File: src/rtl/hack_pkg.sv
// hack_pkg: shared decoded-entry type, Hack field positions and the instruction decoder
package hack_pkg;
  localparam int MAX_DW = 32;
  localparam int A_BIT = 12;
  localparam int C_MSB = 11;
  localparam int C_LSB = 6;
  localparam int D_MSB = 5;
  localparam int J_MSB = 2;
  localparam int DC_LSB = 13;
  typedef struct packed {
    logic              typ;
    logic              illegal;
    logic              a;
    logic [5:0]        c;
    logic [2:0]        d;
    logic [2:0]        j;
    logic [MAX_DW-1:0] v;
  } decoded_t;
  function automatic decoded_t decode_instr(input logic [MAX_DW-1:0] instr, input int dw, input logic strict);
    decoded_t r;
    logic dc_ok;
    r = '0;
    dc_ok = 1'b1;
    for (int i = DC_LSB; i < MAX_DW - 1; i++) dc_ok = (i <= dw - 2 && !instr[i]) ? 1'b0 : dc_ok;
    for (int i = 0; i < MAX_DW; i++) r.v[i] = !instr[dw-1] && i < dw - 1 && instr[i];
    r.typ = instr[dw-1];
    r.illegal = r.typ && strict && !dc_ok;
    r.a = r.typ && instr[A_BIT];
    r.c = r.typ ? instr[C_MSB:C_LSB] : '0;
    r.d = (r.typ && !r.illegal) ? instr[D_MSB-:3] : '0;
    r.j = (r.typ && !r.illegal) ? instr[J_MSB:0] : '0;
    return r;
  endfunction
endpackage

File: src/rtl/instr_decode_stage_if.sv
// instr_decode_stage_if: raw-instruction input and decoded-entry output handshakes
interface instr_decode_stage_if #(parameter int DW = 16);
  logic          in_valid;
  logic          in_ready;
  logic [DW-1:0] in_instr;
  logic          out_valid;
  logic          out_ready;
  logic          out_type;
  logic [DW-1:0] out_v;
  logic          out_a;
  logic [5:0]    out_c;
  logic [2:0]    out_d;
  logic [2:0]    out_j;
  logic          out_illegal;
  modport master (
    output in_valid, in_instr, out_ready,
    input  in_ready, out_valid, out_type, out_v, out_a, out_c, out_d, out_j, out_illegal
  );
  modport slave (
    input  in_valid, in_instr, out_ready,
    output in_ready, out_valid, out_type, out_v, out_a, out_c, out_d, out_j, out_illegal
  );
endinterface

File: src/rtl/dec_fifo.sv
// dec_fifo: generic synchronous FIFO with occupancy, full and empty flags
module dec_fifo #(
  parameter type T = logic,
  parameter int DEPTH = 2
) (
  input  logic                         clk,
  input  logic                         rst_n,
  input  logic                         push,
  input  logic                         pop,
  input  T                             wdata,
  output T                             rdata,
  output logic                         full,
  output logic                         empty,
  output logic [$clog2(DEPTH+1)-1:0]   level
);
  localparam int AW = $clog2(DEPTH);
  localparam int LW = $clog2(DEPTH + 1);
  T mem [DEPTH];
  logic [AW-1:0] wp, rp;
  // storage needs no reset: occupancy alone decides what is visible
  always_ff @(posedge clk)
    if (push) mem[wp] <= wdata;
  // pointers wrap modulo DEPTH since DEPTH is a power of two
  always_ff @(posedge clk or negedge rst_n)
    if (!rst_n) begin
      wp <= '0;
      rp <= '0;
      level <= '0;
    end else begin
      wp <= wp + AW'(push);
      rp <= rp + AW'(pop);
      level <= level + LW'(push) - LW'(pop);
    end
  // flags and head entry
  always_comb begin
    full = level == LW'(DEPTH);
    empty = level == '0;
    rdata = mem[rp];
  end
endmodule

File: src/rtl/instr_decode_stage.sv
// instr_decode_stage: buffered Hack decoder with strict illegal detection and statistics
module instr_decode_stage import hack_pkg::*; #(
  parameter int DW = 16,
  parameter int DEPTH = 2,
  parameter int STRICT = 1,
  parameter int CNT_W = 16
) (
  input  logic                        clk,
  input  logic                        rst_n,
  input  logic                        clr_stats,
  instr_decode_stage_if.slave         bus,
  output logic [$clog2(DEPTH+1)-1:0]  level,
  output logic [CNT_W-1:0]            a_cnt,
  output logic [CNT_W-1:0]            c_cnt,
  output logic [CNT_W-1:0]            ill_cnt
);
  decoded_t din, head;
  logic full, empty, push, pop;
  logic [MAX_DW-1:0] unused_v;
  // decode on the input side so the FIFO holds ready-to-use entries
  always_comb begin
    din = decode_instr(MAX_DW'(bus.in_instr), DW, STRICT != 0);
    push = bus.in_valid && !full;
    pop = !empty && bus.out_ready;
  end
  dec_fifo #(.T(decoded_t), .DEPTH(DEPTH)) u_fifo (
    .clk(clk),
    .rst_n(rst_n),
    .push(push),
    .pop(pop),
    .wdata(din),
    .rdata(head),
    .full(full),
    .empty(empty),
    .level(level)
  );
  // outputs forced to zero whenever nothing is presented
  always_comb begin
    bus.in_ready = !full;
    bus.out_valid = !empty;
    bus.out_type = !empty && head.typ;
    bus.out_illegal = !empty && head.illegal;
    bus.out_a = !empty && head.a;
    bus.out_c = empty ? '0 : head.c;
    bus.out_d = empty ? '0 : head.d;
    bus.out_j = empty ? '0 : head.j;
    bus.out_v = empty ? '0 : head.v[DW-1:0];
    unused_v = head.v;
  end
  // saturating per-class counters, clear wins over an accepted push
  always_ff @(posedge clk or negedge rst_n)
    if (!rst_n) begin
      a_cnt <= '0;
      c_cnt <= '0;
      ill_cnt <= '0;
    end else if (clr_stats) begin
      a_cnt <= '0;
      c_cnt <= '0;
      ill_cnt <= '0;
    end else if (push) begin
      a_cnt <= a_cnt + CNT_W'(!din.typ && a_cnt != '1);
      c_cnt <= c_cnt + CNT_W'(din.typ && !din.illegal && c_cnt != '1);
      ill_cnt <= ill_cnt + CNT_W'(din.illegal && ill_cnt != '1);
    end
endmodule

File: src/flat_wrapper.sv
// flat-port wrapper written by rule: the top's interface ports become plain ports
module instr_decode_stage_flat import hack_pkg::*;
#(
  parameter int DW = 16,
  parameter int DEPTH = 2,
  parameter int STRICT = 1,
  parameter int CNT_W = 16
)
  (clk, rst_n, clr_stats, level, a_cnt, c_cnt, ill_cnt, bus_in_valid, bus_in_instr, bus_out_ready, bus_in_ready, bus_out_valid, bus_out_type, bus_out_v, bus_out_a, bus_out_c, bus_out_d, bus_out_j, bus_out_illegal);
  instr_decode_stage_if #(.DW(DW)) bus_i ();
  input  logic clk;
  input  logic rst_n;
  input  logic clr_stats;
  output logic [$clog2(DEPTH+1)-1:0] level;
  output logic [CNT_W-1:0] a_cnt;
  output logic [CNT_W-1:0] c_cnt;
  output logic [CNT_W-1:0] ill_cnt;
  input wire logic [$bits(bus_i.in_valid)-1:0] bus_in_valid;
  input wire logic [$bits(bus_i.in_instr)-1:0] bus_in_instr;
  input wire logic [$bits(bus_i.out_ready)-1:0] bus_out_ready;
  output wire logic [$bits(bus_i.in_ready)-1:0] bus_in_ready;
  output wire logic [$bits(bus_i.out_valid)-1:0] bus_out_valid;
  output wire logic [$bits(bus_i.out_type)-1:0] bus_out_type;
  output wire logic [$bits(bus_i.out_v)-1:0] bus_out_v;
  output wire logic [$bits(bus_i.out_a)-1:0] bus_out_a;
  output wire logic [$bits(bus_i.out_c)-1:0] bus_out_c;
  output wire logic [$bits(bus_i.out_d)-1:0] bus_out_d;
  output wire logic [$bits(bus_i.out_j)-1:0] bus_out_j;
  output wire logic [$bits(bus_i.out_illegal)-1:0] bus_out_illegal;
  assign bus_i.in_valid = bus_in_valid;
  assign bus_i.in_instr = bus_in_instr;
  assign bus_i.out_ready = bus_out_ready;
  assign bus_in_ready = bus_i.in_ready;
  assign bus_out_valid = bus_i.out_valid;
  assign bus_out_type = bus_i.out_type;
  assign bus_out_v = bus_i.out_v;
  assign bus_out_a = bus_i.out_a;
  assign bus_out_c = bus_i.out_c;
  assign bus_out_d = bus_i.out_d;
  assign bus_out_j = bus_i.out_j;
  assign bus_out_illegal = bus_i.out_illegal;
  instr_decode_stage #(.DW(DW), .DEPTH(DEPTH), .STRICT(STRICT), .CNT_W(CNT_W)) u_core (.clk(clk), .rst_n(rst_n), .clr_stats(clr_stats), .bus(bus_i), .level(level), .a_cnt(a_cnt), .c_cnt(c_cnt), .ill_cnt(ill_cnt));
endmodule
File: config.mk
export PLATFORM = asap7
export DESIGN_NAME = instr_decode_stage_flat
export DESIGN_NICKNAME = d
export VERILOG_FILES = /design/src/rtl/hack_pkg.sv /design/src/rtl/instr_decode_stage_if.sv /design/src/rtl/dec_fifo.sv /design/src/rtl/instr_decode_stage.sv /design/src/flat_wrapper.sv
export SDC_FILE = /design/constraint.sdc
export NUM_CORES = 1
export LEC_CHECK = 0
export BUFFER_PORTS_ARGS = -buffer_cell BUFx2_ASAP7_75t_R
export CAP_MARGIN = 20
export CORE_MARGIN = 1
export CORE_UTILIZATION = 40
export CORNER = TC
export CTS_CLUSTER_DIAMETER = 10
export DETAILED_ROUTE_END_ITERATION = 12
export GPL_ROUTABILITY_DRIVEN = 0
export GPL_TIMING_DRIVEN = 0
export PLACE_DENSITY = 0.59
export SYNTH_ARGS = -nofsm -noshare
export SYNTH_HDL_FRONTEND = slang
export SYNTH_SLANG_ARGS = --single-unit
File: constraint.sdc
# times in ps, capacitances in fF
create_clock -name clk -period 704 [get_ports clk]
set_input_delay 140.8 -clock clk [delete_from_list [all_inputs] [get_ports clk]]
set_output_delay 140.8 -clock clk [all_outputs]
set_load 5 [all_outputs]
## Yosys cells after proc, flatten, opt, wreduce, memory -nomap -nowiden

Memories as Yosys holds them, arrays and structs flattened.
Cells that the tools add are included.

| storage, ports and cells | value |
|---|---|
| bits in registers | 52 |
| memory bits (writable) | 60 |
| bits of input ports | 21 |
| logic and storage cells | 68 |
| memories | 1 |

| operators by class | value |
|---|---|
| add/sub/neg operators | 7 |
| eq/ne operators | 4 |
| muxes and demuxes | 17 |
| reduce and logical (&&, ||, !) cells | 33 |

Memories:

| name | depth | width | read ports | clocked after memory_dff | write ports | line | text |
|---|---|---|---|---|---|---|---|
| u_core.u_fifo.mem | 2 | 30 | 1 | 0 | 1 | dec_fifo.sv:18 | `T mem [DEPTH];` |

Operators by type and width:

| operator | number |
|---|---|
| 16-bit 2-to-1 mux | 7 |
| 16-bit by 1-bit adder with 16-bit output | 3 |
| 16-bit != test, second input constant | 3 |
| 1-bit logical AND | 26 |
| 3-bit 2-to-1 mux | 4 |
| 6-bit 2-to-1 mux | 2 |
| 1-bit zero test | 5 |
| 1-bit 2-to-1 mux | 4 |
| 1-bit adder | 2 |
| 2-bit by 1-bit adder with 2-bit output | 1 |
| 2-bit equality test, second input constant | 1 |
| 2-bit zero test | 1 |
| 2-bit nonzero test | 1 |
| 2-bit by 1-bit subtractor with 2-bit output | 1 |

## Depth between registers and ports, before layout

Gate-level depths: netlist of the first run.

| depth | value |
|---|---|
| word-level depth | 10 |
| depth in mapped cells | 9 |
| depth with buffers taken out | 5 |

## By module

From an unflattened synthesis of the first run, not the netlist that was laid out.

| unflattened totals | value |
|---|---|
| cells, all modules | 841 |
| area total of the unflattened synthesis | 110.546 um^2 |

Modules (own cells, without submodules):

| module | instances | cells each | area each (um^2) | seq. area each (um^2) |
|---|---|---|---|---|
| dec_fifo | 1 | 484 | 64.210 | 28.927 |
| instr_decode_stage | 1 | 357 | 46.335 | 18.196 |

## Least setup slack after synthesis of the first run

OpenSTA, ideal clock, no wires.

| path | value |
|---|---|
| kind | in2reg |
| start point | input bus_in_instr[14] |
| end point | register u_core.c_cnt[11] |
| arrival | 338.1 ps |
| slack | 345.0 ps |
| stages on the path | 6 |
| path buffers | 1 |
| cells stage by stage | AND3x1 OA211x2 BUFx2 AND4x1 AO21x1 AND3x1 |

| between the ends | value |
|---|---|
| longest elaborated chain between the ends | 9 |

RTL lines:

| item | line | text |
|---|---|---|
| start, declared | flat_wrapper.sv:19 | `input wire logic [$bits(bus_i.in_instr)-1:0] bus_in_instr;` |
| 1-bit 2-to-1 mux | hack_pkg.sv:24 | `for (int i = DC_LSB; i < MAX_DW - 1; i++) dc_ok = (i <= dw - 2 && !instr[i]) ? 1'b0 : dc_ok;` |
| 1-bit zero test | hack_pkg.sv:27 | `r.illegal = r.typ && strict && !dc_ok;` |
| 1-bit logical AND | hack_pkg.sv:27 |  |
| 1-bit zero test | instr_decode_stage.sv:62 | `c_cnt <= c_cnt + CNT_W'(din.typ && !din.illegal && c_cnt != '1);` |
| 1-bit logical AND (2 in series) | instr_decode_stage.sv:62 |  |
| 16-bit by 1-bit adder with 16-bit output | instr_decode_stage.sv:62 |  |
| 16-bit 2-to-1 mux | instr_decode_stage.sv:60 | `end else if (push) begin` |
| 16-bit 2-to-1 mux | instr_decode_stage.sv:56 | `end else if (clr_stats) begin` |
| end signal, assigned | instr_decode_stage.sv:62 |  |
| end, declared | instr_decode_stage.sv:14 | `output logic [CNT_W-1:0] c_cnt,` |

No other way between the ends. The select of a mux whose other input is x is not followed.
A chain may end at the register's enable or synchronous reset.

## Final worst setup path of the first run

| path | value |
|---|---|
| start point | register u_core.u_fifo.level[0] |
| end point | output bus_out_a |

| between the ends | value |
|---|---|
| longest elaborated chain between the ends | 3 |

RTL lines:

| item | line | text |
|---|---|---|
| start, declared | dec_fifo.sv:14 | `output logic [$clog2(DEPTH+1)-1:0] level` |
| start signal, assigned | dec_fifo.sv:32 | `level <= level + LW'(push) - LW'(pop);` |
| 2-bit zero test | dec_fifo.sv:37 | `empty = level == '0;` |
| 1-bit zero test | instr_decode_stage.sv:43 | `bus.out_a = !empty && head.a;` |
| 1-bit logical AND | instr_decode_stage.sv:43 |  |
| end, declared | flat_wrapper.sv:25 | `output wire logic [$bits(bus_i.out_a)-1:0] bus_out_a;` |

No other way between the ends.

==> results.ini, run 1 <==
[routing]
post_drt_wl_per_cell_um=2.08
via_per_inst=6.78
detail-route-antenna-nets=0
drt_first_iter_violations=85
dr.pass1.iters=3
drcViolationCount=0
vias=6332
drt_wl_total_um=1950

[timing]
relSlewSlack=0.256
max_slew.worst_pin.slew_ps=238
period_share=0.610
slew_violations=0
tns_ps=0
setup_viol=0
fmaxAchievable_mhz=2330
final_hold_viol_count=0
min_period_ps=430
rsz0062_at_grt=no
clock_skew_ps=6.19

[finish]
final_nets=844
final_cell_area_sq_um=100
diodes=0
drive_gt1_frac=0.327
area_growth_syn_to_layout_pct=17.8
final_cell_mix=BUFx2, INVx1, AO21x1
n_fill_cell=1124
layout_commonest_cell=BUFx2
stdcell_count=934

[grt]
grt_overflow=0
grt_pass1_wl_um=3030
grt_use_total=0.0847
grt_max_degree=53
grt_pass1_vias=5916

[critical_path]
worstSetupStartpoint=u_core.u_fifo.level[0]$_DFF_PN0_
critPathRequiredTime_ps=563
cpMostUsedCell=BUFx2
worstPathArrival_ps=289
path_cells=BUFx3 -> NAND2x1 -> BUFx2 -> OA211x2 -> BUFx2
path_max_fanout=10
critical_path_class=flip-flop to output pin
cp-start-kind=flip-flop
critical-path-slowest-cell=DFFASRHQNx1
max_stage_delay_ps=61
cp-end-kind=output pin
r2r_start=u_core.ill_cnt[10]$_DFFE_PN0P_

[synthesis]
ys_seq_area_frac=0.437
synth.distinct_cells=36
synth_area_leader_cell=DFFASRHQNx1
synth_seq_cells=112
synthFlopType=DFFHQNx1
avgSynthCellArea_sq_um=0.129
yosysWarnings=1
syn_inst=659
synth_area_sq_um=85.2
async_flop_share=0.464
yosysTopAreaCellShare=0.231
synth_area_leaders=DFFASRHQNx1, DFFHQNx1, AO21x1

[die]
rows=53
fp.dieArea_sq_um=275
core_sq_um=208
initial_core_util=0.410
die_w_um=16.6
io-pin-count=104
die_h_um=16.6

[clock_network]
cts_max_level=3
cts_tree=built
hold_buffers=0
cts.repair.resized=0
insertion_delay_ps=69
clk_path_buf_depth=2
clock-root-buffer=BUFx4
clkTransAtPathRegs_ps=32
cts.sinks=112
cts_setup_buffers=0
cts_inserted_buffers=9

[placement]
port_buffers=102
dp.cells=918
place_hpwl_um=1430
postPlaceCellArea_sq_um=98.0

[pwr]
ir_drop_mv=2.59
power_mw=0.717
powerDensity_nw_per_um2=7150
p_leak_nw=80.8

[min_path]
hp-class=flip-flop to flip-flop
hold_start=u_core.a_cnt[8]$_DFFE_PN0P_

[job]
maxCapViolCount=0

[status]
outcome=finished, final reports clean

## power by group
| group | internal [mW] | switching, mW |
|---|---|---|
| clock | 0.0637 | 0.0636 |
| combinational | 0.137 | 0.179 |
| sequential | 0.238 | 0.0364 |
## synthesized netlist by cell type (7+ instances only)
cell and instances:
OR4x1 15, INVx1 88, NOR2x1 78, BUFx2 34
AO21x1 82, OA211x2 36, AND2x2 42, NAND2x1 46
OR3x1 10, OA21x2 16, AND3x1 30, XNOR2x2 8
AOI21x1 11, OR5x1 7, DFFHQNx1 60, DFFASRHQNx1 52
AND4x1 8
## registers in the layout (all words and copies together), names as in the netlist
name                 cells
u_core.c_cnt            16
u_core.a_cnt            16
u_core.u_fifo.level      2
u_core.u_fifo.rp         1
u_core.u_fifo.wp         1
u_core.u_fifo.mem       60
u_core.ill_cnt          16
## metal layers
layer	routed length, um	part of all wire	GRT usage
M7	0	0	0
M2	800	0.41	0.200
M5	53	0.027	0.0224
M3	912	0.47	0.163
M6	0	0	0
M4	179	0.092	0.0290
## cell type report
class                           instances  area (sq um)  share of cell area
Clock inverter                          2         0.160             0.00160
Buffer                                 40          3.30              0.0328
Clock buffer                           14          2.23              0.0222
Tap cell                              106          3.09              0.0308
Timing Repair Buffer                  102          7.44              0.0741
Sequential cell                       112          37.2               0.371
Tie cell                               53          2.32              0.0231
Inverter                               89          3.92              0.0391
Multi-Input combinational cell        416          40.7               0.405
## final timing paths
path	endpoint	slack (ps)	depth (start not counted)
hold reg to reg	u_core.a_cnt[8]$_DFFE_PN0P_	62	1
max in group asynchronous	u_core.u_fifo.level[0]$_DFF_PN0_	540	1
min in group asynchronous	u_core.ill_cnt[6]$_DFFE_PN0P_	111	1
setup / recovery	bus_out_a	274	5
setup reg to reg	u_core.ill_cnt[8]$_DFFE_PN0P_	373	7
hold / removal	u_core.a_cnt[8]$_DFFE_PN0P_	62	1
## metrics by stage
stage	hold WS [ps]	util	setup WS (ps)
after global placement	62.3	0.471	286
after floorplan	59.5	-	345
after detailed placement	63.3	0.471	283
after global routing	63.1	0.483	262
final	61.7	0.483	274
after CTS	61.7	0.483	274
## critical path, delay by kind of cell (launching register included)
| family | cells | cell delay [ps] |
|---|---|---|
| compound gates | 1 | 33 |
| buf+inv | 3 | 96 |
| flops | 1 | 61 |
| simple gates | 1 | 29 |
## cell families (layout without fill, tap and decap cells)
| logic type | Yosys count | in the layout | synth area share |
|---|---|---|---|
| other cells | 2 | 53 | 0.00103 |
| flops | 112 | 112 | 0.437 |
| simple gates | 252 | 252 | 0.273 |
| compound gates | 155 | 155 | 0.187 |
| buf+inv | 129 | 247 | 0.0847 |
| xor+xnor | 9 | 9 | 0.0171 |
Note: power is estimated with default switching activity, not from simulation.
==> run 2, diff against run 1 <==
--- a/config.mk
+++ b/config.mk
@@ -5,6 +5,7 @@
 export SDC_FILE = /design/constraint.sdc
 export NUM_CORES = 1
 export LEC_CHECK = 0
+export ABC_AREA = 1
 export BUFFER_PORTS_ARGS = -buffer_cell BUFx2_ASAP7_75t_R
 export CAP_MARGIN = 20
 export CORE_MARGIN = 1
==> constraint.sdc (replaced) <==
# times in ps, capacitances in fF
create_clock -name clk -period 450 [get_ports clk]
set_input_delay 90 -clock clk [delete_from_list [all_inputs] [get_ports clk]]
set_output_delay 90 -clock clk [all_outputs]
set_load 5 [all_outputs]
==> run 2 against run 1 <==
Compared with the run above: cell count increased by 3.1%; critical endpoint is now bus_out_v[8]; design area grew 2.4%; sequential cell count did not move; sequential power grew 57%; via count is 2.1% higher; critical path depth is the same; largest cell class unchanged; setup slack worse by 230 ps.
==> results.ini, run 2 <==
[status]
outcome=finished, final reports clean

[critical_path]
worstPathArrival_ps=315
cp-end-kind=output pin
path_cells=AND2x2 -> INVx1 -> BUFx2 -> OA211x2 -> BUFx2
critical-path-slowest-cell=DFFASRHQNx1
r2r_start=u_core.c_cnt[7]$_DFFE_PN0P_
max_stage_delay_ps=88
r2r_cells=9
critical_path_class=flip-flop to output pin
regToRegEndpoint=u_core.c_cnt[7]$_DFFE_PN0P_
cpMostUsedCell=BUFx2
rrSetupSlack_ps=121
cp-start-kind=flip-flop
critPathRequiredTime_ps=360
path_max_fanout=10

[finish]
diodes=0
final_cell_mix=BUFx2, INVx1, NAND2x1
stdcell_count=963
n_fill_cell=1168
final_cell_area_sq_um=103
largest_register=u_core.u_fifo.mem
largest_reg_flops=60
area_growth_syn_to_layout_pct=17.2
drive_gt1_frac=0.263
final_nets=871
layout_commonest_cell=BUFx2

[timing]
min_period_ps=405
whs_ps=51.2
fmaxAchievable_mhz=2470
max_slew.worst_pin.slew_ps=237
final_hold_viol_count=0
relSlewSlack=0.259
rsz0062_at_grt=no
clock_skew_ps=6.78
period_share=0.899
tns_ps=0
setup_viol=0
slew_violations=0

[die]
die_h_um=16.8
fp.dieArea_sq_um=282
die_w_um=16.8
rows=54
initial_core_util=0.408
io-pin-count=104
core_sq_um=215

[placement]
port_buffers=101
place_hpwl_um=1550
postPlaceCellArea_sq_um=100
dp.cells=947

[routing]
detail-route-antenna-nets=0
vias=6463
m4_length_um=180
post_drt_wl_per_cell_um=2.13
via_per_inst=6.71
drt_first_iter_violations=98
wl_m3_um=1010
drt_wl_total_um=2050
drcViolationCount=0
dr.pass1.iters=4
wl_m2_um=797

[synthesis]
synth_area_leader_cell=DFFASRHQNx1
async_flop_share=0.464
synth_seq_cells=112
synth.distinct_cells=35
avgSynthCellArea_sq_um=0.128
yosysWarnings=1
synthFlopType=DFFHQNx1
synthTopCellsByCount=INVx1, NAND2x1, DFFHQNx1, NOR2x1, AND3x1
yosysTopAreaCellShare=0.225
yosysMostFrequentCell=INVx1
ys_seq_area_frac=0.425
synth_area_leaders=DFFASRHQNx1, DFFHQNx1, NAND2x1
syn_inst=687
synth_area_sq_um=87.6

[job]
maxCapViolCount=0

[pwr]
ir_drop_mv=5.15
swShare=0.427
switching_power_mw=0.511
powerDensity_nw_per_um2=11700
power_frac_seq=0.360
comb_power_share=0.494
intPower_mw=0.686
power_mw=1.20
clkPwrFrac=0.146
p_leak_nw=77.4

[grt]
grt_max_degree=53
grt_pass1_vias=6242
grt_overflow=0
grt_use_total=0.0883
grt_pass1_wl_um=3180

[min_path]
hp-class=input port to flip-flop
hold_end=u_core.u_fifo.mem[1][3]$_DFFE_PP_
hold_depth=3
hold_start=bus_in_instr[3]

[clock_network]
clkTransAtPathRegs_ps=37
cts_inserted_buffers=9
insertion_delay_ps=70
cts.repair.resized=0
cts_max_level=3
clock-root-buffer=BUFx4
cts.sinks=112
clk_path_buf_depth=2
hold_buffers=0
cts_tree=built
cts_setup_buffers=0

[run 2: cell types whose count changed after synthesis, sizes merged, moves of 6 or more]
cell,before,now
BUF,40,34
XNOR2,9,2
NOR2,78,65
OR3,10,31
AO21,82,46
INV,89,119
OR4,15,3
AND3,31,56
OA21,16,10
AND2,42,13
OR5,7,0
OAI21,4,44
NAND2,46,69
[run 2: cell families after synthesis]
kind of cell | count (synthesis) | synth area share
AOI/OAI and AO/OA | 151 | 0.188
and+or+nand+nor | 262 | 0.283
other | 2 | 0.000999
xor gates and xnor gates | 7 | 0.0128
buffers and inverters | 153 | 0.0897
DFF | 112 | 0.425
[run 2: critical path, delay by kind of cell, from the launching register on]
family	cells	cell delay [ps]
AND/OR/NAND/NOR	1	34
buffers and inverters	3	87
flip-flops	1	88
AO/OA/AOI/OAI	1	35
[run 2: worst max path at each step]
stage	from	cells past startpoint	endpoint
finish	u_core.u_fifo.level[0]$_DFF_PN0_	5	bus_out_v[8]
global route	u_core.u_fifo.level[0]$_DFF_PN0_	5	bus_out_v[8]
CTS	u_core.u_fifo.level[0]$_DFF_PN0_	5	bus_out_v[8]
detailed placement	bus_in_instr[15]	9	u_core.c_cnt[7]$_DFFE_PN0P_
global placement	bus_in_instr[15]	9	u_core.c_cnt[7]$_DFFE_PN0P_
floorplan	bus_in_instr[15]	9	u_core.c_cnt[7]$_DFFE_PN0P_
[run 2: routing by layer]
metal	GRT usage	share of wire
M2	0.201	0.39
M3	0.181	0.49
M4	0.0232	0.088
M5	0.0245	0.030
M6	0	0
M7	0	0
[run 2: cell type report]
class	count	area [sq um]	area share
tie cells	53	2.32	0.0226
well taps	108	3.15	0.0307
clock buffers	10	1.36	0.0132
clock inverters	6	1.01	0.00979
plain buffers	34	2.57	0.0250
inverters	119	5.29	0.0515
flip-flops and latches	112	37.2	0.362
repair buffers	101	7.36	0.0717
multi-input cells	420	42.5	0.413
[run 2: through the flow]
stage,utilization,setup slack [ps]
after floorplan,-,124
after global placement,0.467,94.5
after detailed placement,0.467,93.9
after CTS,0.478,46.2
after global routing,0.478,31.8
final,0.478,45.4
[run 2: power by group through the flow]
stage | logic [mW] | clock network, mW | registers [mW]
6_report | 0.592 | 0.175 | 0.431
3_3_place_gp | 0.588 | 0 | 0.442
5_1_grt | 0.617 | 0.186 | 0.435
4_1_cts | 0.594 | 0.178 | 0.431
2_1_floorplan | 0.457 | 0 | 0.438
3_5_place_dp | 0.593 | 0 | 0.443
==> run 3, diff against run 2 <==
--- a/config.mk
+++ b/config.mk
@@ -15,7 +15,7 @@
 export DETAILED_ROUTE_END_ITERATION = 12
 export GPL_ROUTABILITY_DRIVEN = 0
 export GPL_TIMING_DRIVEN = 0
-export PLACE_DENSITY = 0.59
+export PLACE_DENSITY = 0.68
 export SYNTH_ARGS = -nofsm -noshare
 export SYNTH_HDL_FRONTEND = slang
 export SYNTH_SLANG_ARGS = --single-unit
==> constraint.sdc (replaced) <==
# times in ps, capacitances in fF
create_clock -name clk -period 508 [get_ports clk]
set_input_delay 101.6 -clock clk [delete_from_list [all_inputs] [get_ports clk]]
set_output_delay 101.6 -clock clk [all_outputs]
set_load 5 [all_outputs]
==> run 3 against run 2 <==
Compared with the run above: critical path depth did not move; clock power fell by 8%; sequential share of layout area fell by 0.11 points; die area did not move; highest routed layer unchanged; critical endpoint is now bus_out_c[1]; clock-buffer cell count did not move; via count rose by 0.65%; critical path type unchanged.
==> results.ini, run 3 (synthesis gave the netlist of run 2 again) <==
[critical_path]
critPathRequiredTime_ps=406
cp-start-kind=flip-flop
r2r_start=u_core.u_fifo.level[0]$_DFF_PN0_
critical_path_class=flip-flop to output pin
worstSetupStartpoint=u_core.u_fifo.level[0]$_DFF_PN0_
cp-end-kind=output pin
path_max_fanout=10
worstPathArrival_ps=316

[die]
core_sq_um=215
rows=54
initial_core_util=0.408
die_h_um=16.8
io-pin-count=104
fp.dieArea_sq_um=282
die_w_um=16.8

[finish]
largest_reg_flops=60
diodes=0
drive_gt1_frac=0.263
largest_register=u_core.u_fifo.mem
stdcell_count=963
layout_commonest_cell=BUFx2
area_growth_syn_to_layout_pct=17.6
final_cell_mix=BUFx2, INVx1, NAND2x1
final_nets=871

[placement]
place_hpwl_um=1480
dp.cells=947
port_buffers=101

[clock_network]
clock-root-buffer=BUFx4
insertion_delay_ps=70
cts_tree=built
cts_inserted_buffers=9
cts_max_level=3
clkTransAtPathRegs_ps=37
cts_setup_buffers=0
cts.sinks=112
cts.repair.resized=0
hold_buffers=0
clk_path_buf_depth=2

[grt]
grt_overflow=0
grt_max_degree=53
grt_use_total=0.0842
grt_pass1_wl_um=3020
grt_pass1_vias=6038

[pwr]
p_leak_nw=77.5
powerDensity_nw_per_um2=10300
ir_drop_mv=4.78

[routing]
vias=6505
detail-route-antenna-nets=0
dr.pass1.iters=3
wl_m3_um=955
post_drt_wl_per_cell_um=2.03
wl_m2_um=750
drt_first_iter_violations=211
m4_length_um=197
drt_wl_total_um=1960
drcViolationCount=0
via_per_inst=6.75

[timing]
setup_viol=0
tns_ps=0
min_period_ps=417
final_hold_viol_count=0
slew_violations=0
whs_ps=50.7
fmaxAchievable_mhz=2400
period_share=0.821
relSlewSlack=0.264
clock_skew_ps=5.45
rsz0062_at_grt=no
max_slew.worst_pin.slew_ps=236

[job]
maxCapViolCount=0

[min_path]
hold_start=u_core.u_fifo.mem[0][17]$_DFFE_PP_
hp-class=flip-flop to flip-flop

[status]
outcome=finished, final reports clean

[run 3: critical path, stage by stage (launching register included)]
cell and delay, ps:
DFFASRHQNx1 87, AND2x2 34, INVx1 21, BUFx2 38, OA211x2 34, BUFx2 28
[run 3: path summary, 6_finish.rpt]
check,to,slack [ps],depth (start not counted)
setup reg to reg,u_core.ill_cnt[9]$_DFFE_PN0P_,178,8
hold / removal,u_core.u_fifo.mem[0][17]$_DFFE_PP_,51,1
min in group asynchronous,u_core.c_cnt[12]$_DFFE_PN0P_,73,1
max in group asynchronous,u_core.ill_cnt[13]$_DFFE_PN0P_,386,1
setup / recovery,bus_out_c[1],91,5
hold reg to reg,u_core.u_fifo.mem[0][17]$_DFFE_PP_,51,1
[run 3: where the power goes]
group | switching [mW] | leakage (nW) | internal (mW) | total [mW]
sequential | 0.0437 | 21.0 | 0.338 | 0.381
combinational | 0.309 | 53.8 | 0.211 | 0.520
clock | 0.100 | 2.65 | 0.0608 | 0.161
[run 3: final cells by class]
type	instances	area, sq um
plain buffers	34	2.57
clock buffers	10	1.36
clock inverters	6	1.33
fillers	1230	112
inverters	119	5.29
multi-input cells	420	42.5
flip-flops and latches	112	37.2
well taps	108	3.15
tie cells	53	2.32
repair buffers	101	7.36
[run 3: per-layer routing]
metal / track usage / part of all wire / vias to the layer above
M1: - / - / 2497
M2: 0.194 / 0.38 / 3586
M3: 0.170 / 0.49 / 366
M4: 0.0275 / 0.10 / 56
M5: 0.0194 / 0.027 / 0
M6: 0 / 0 / 0
M7: 0 / 0 / -
[run 3: metrics by stage]
stage / cell area (sq um) / setup WS, ps / utilization / power, mW
after global placement: 100 / 137 / 0.467 / 0.910
after floorplan: 89.8 / 170 / - / 0.792
after CTS: 103 / 91.7 / 0.479 / 1.07
final: 103 / 90.7 / 0.479 / 1.06
after detailed placement: 100 / 135 / 0.467 / 0.914
after global routing: 103 / 77.2 / 0.479 / 1.10
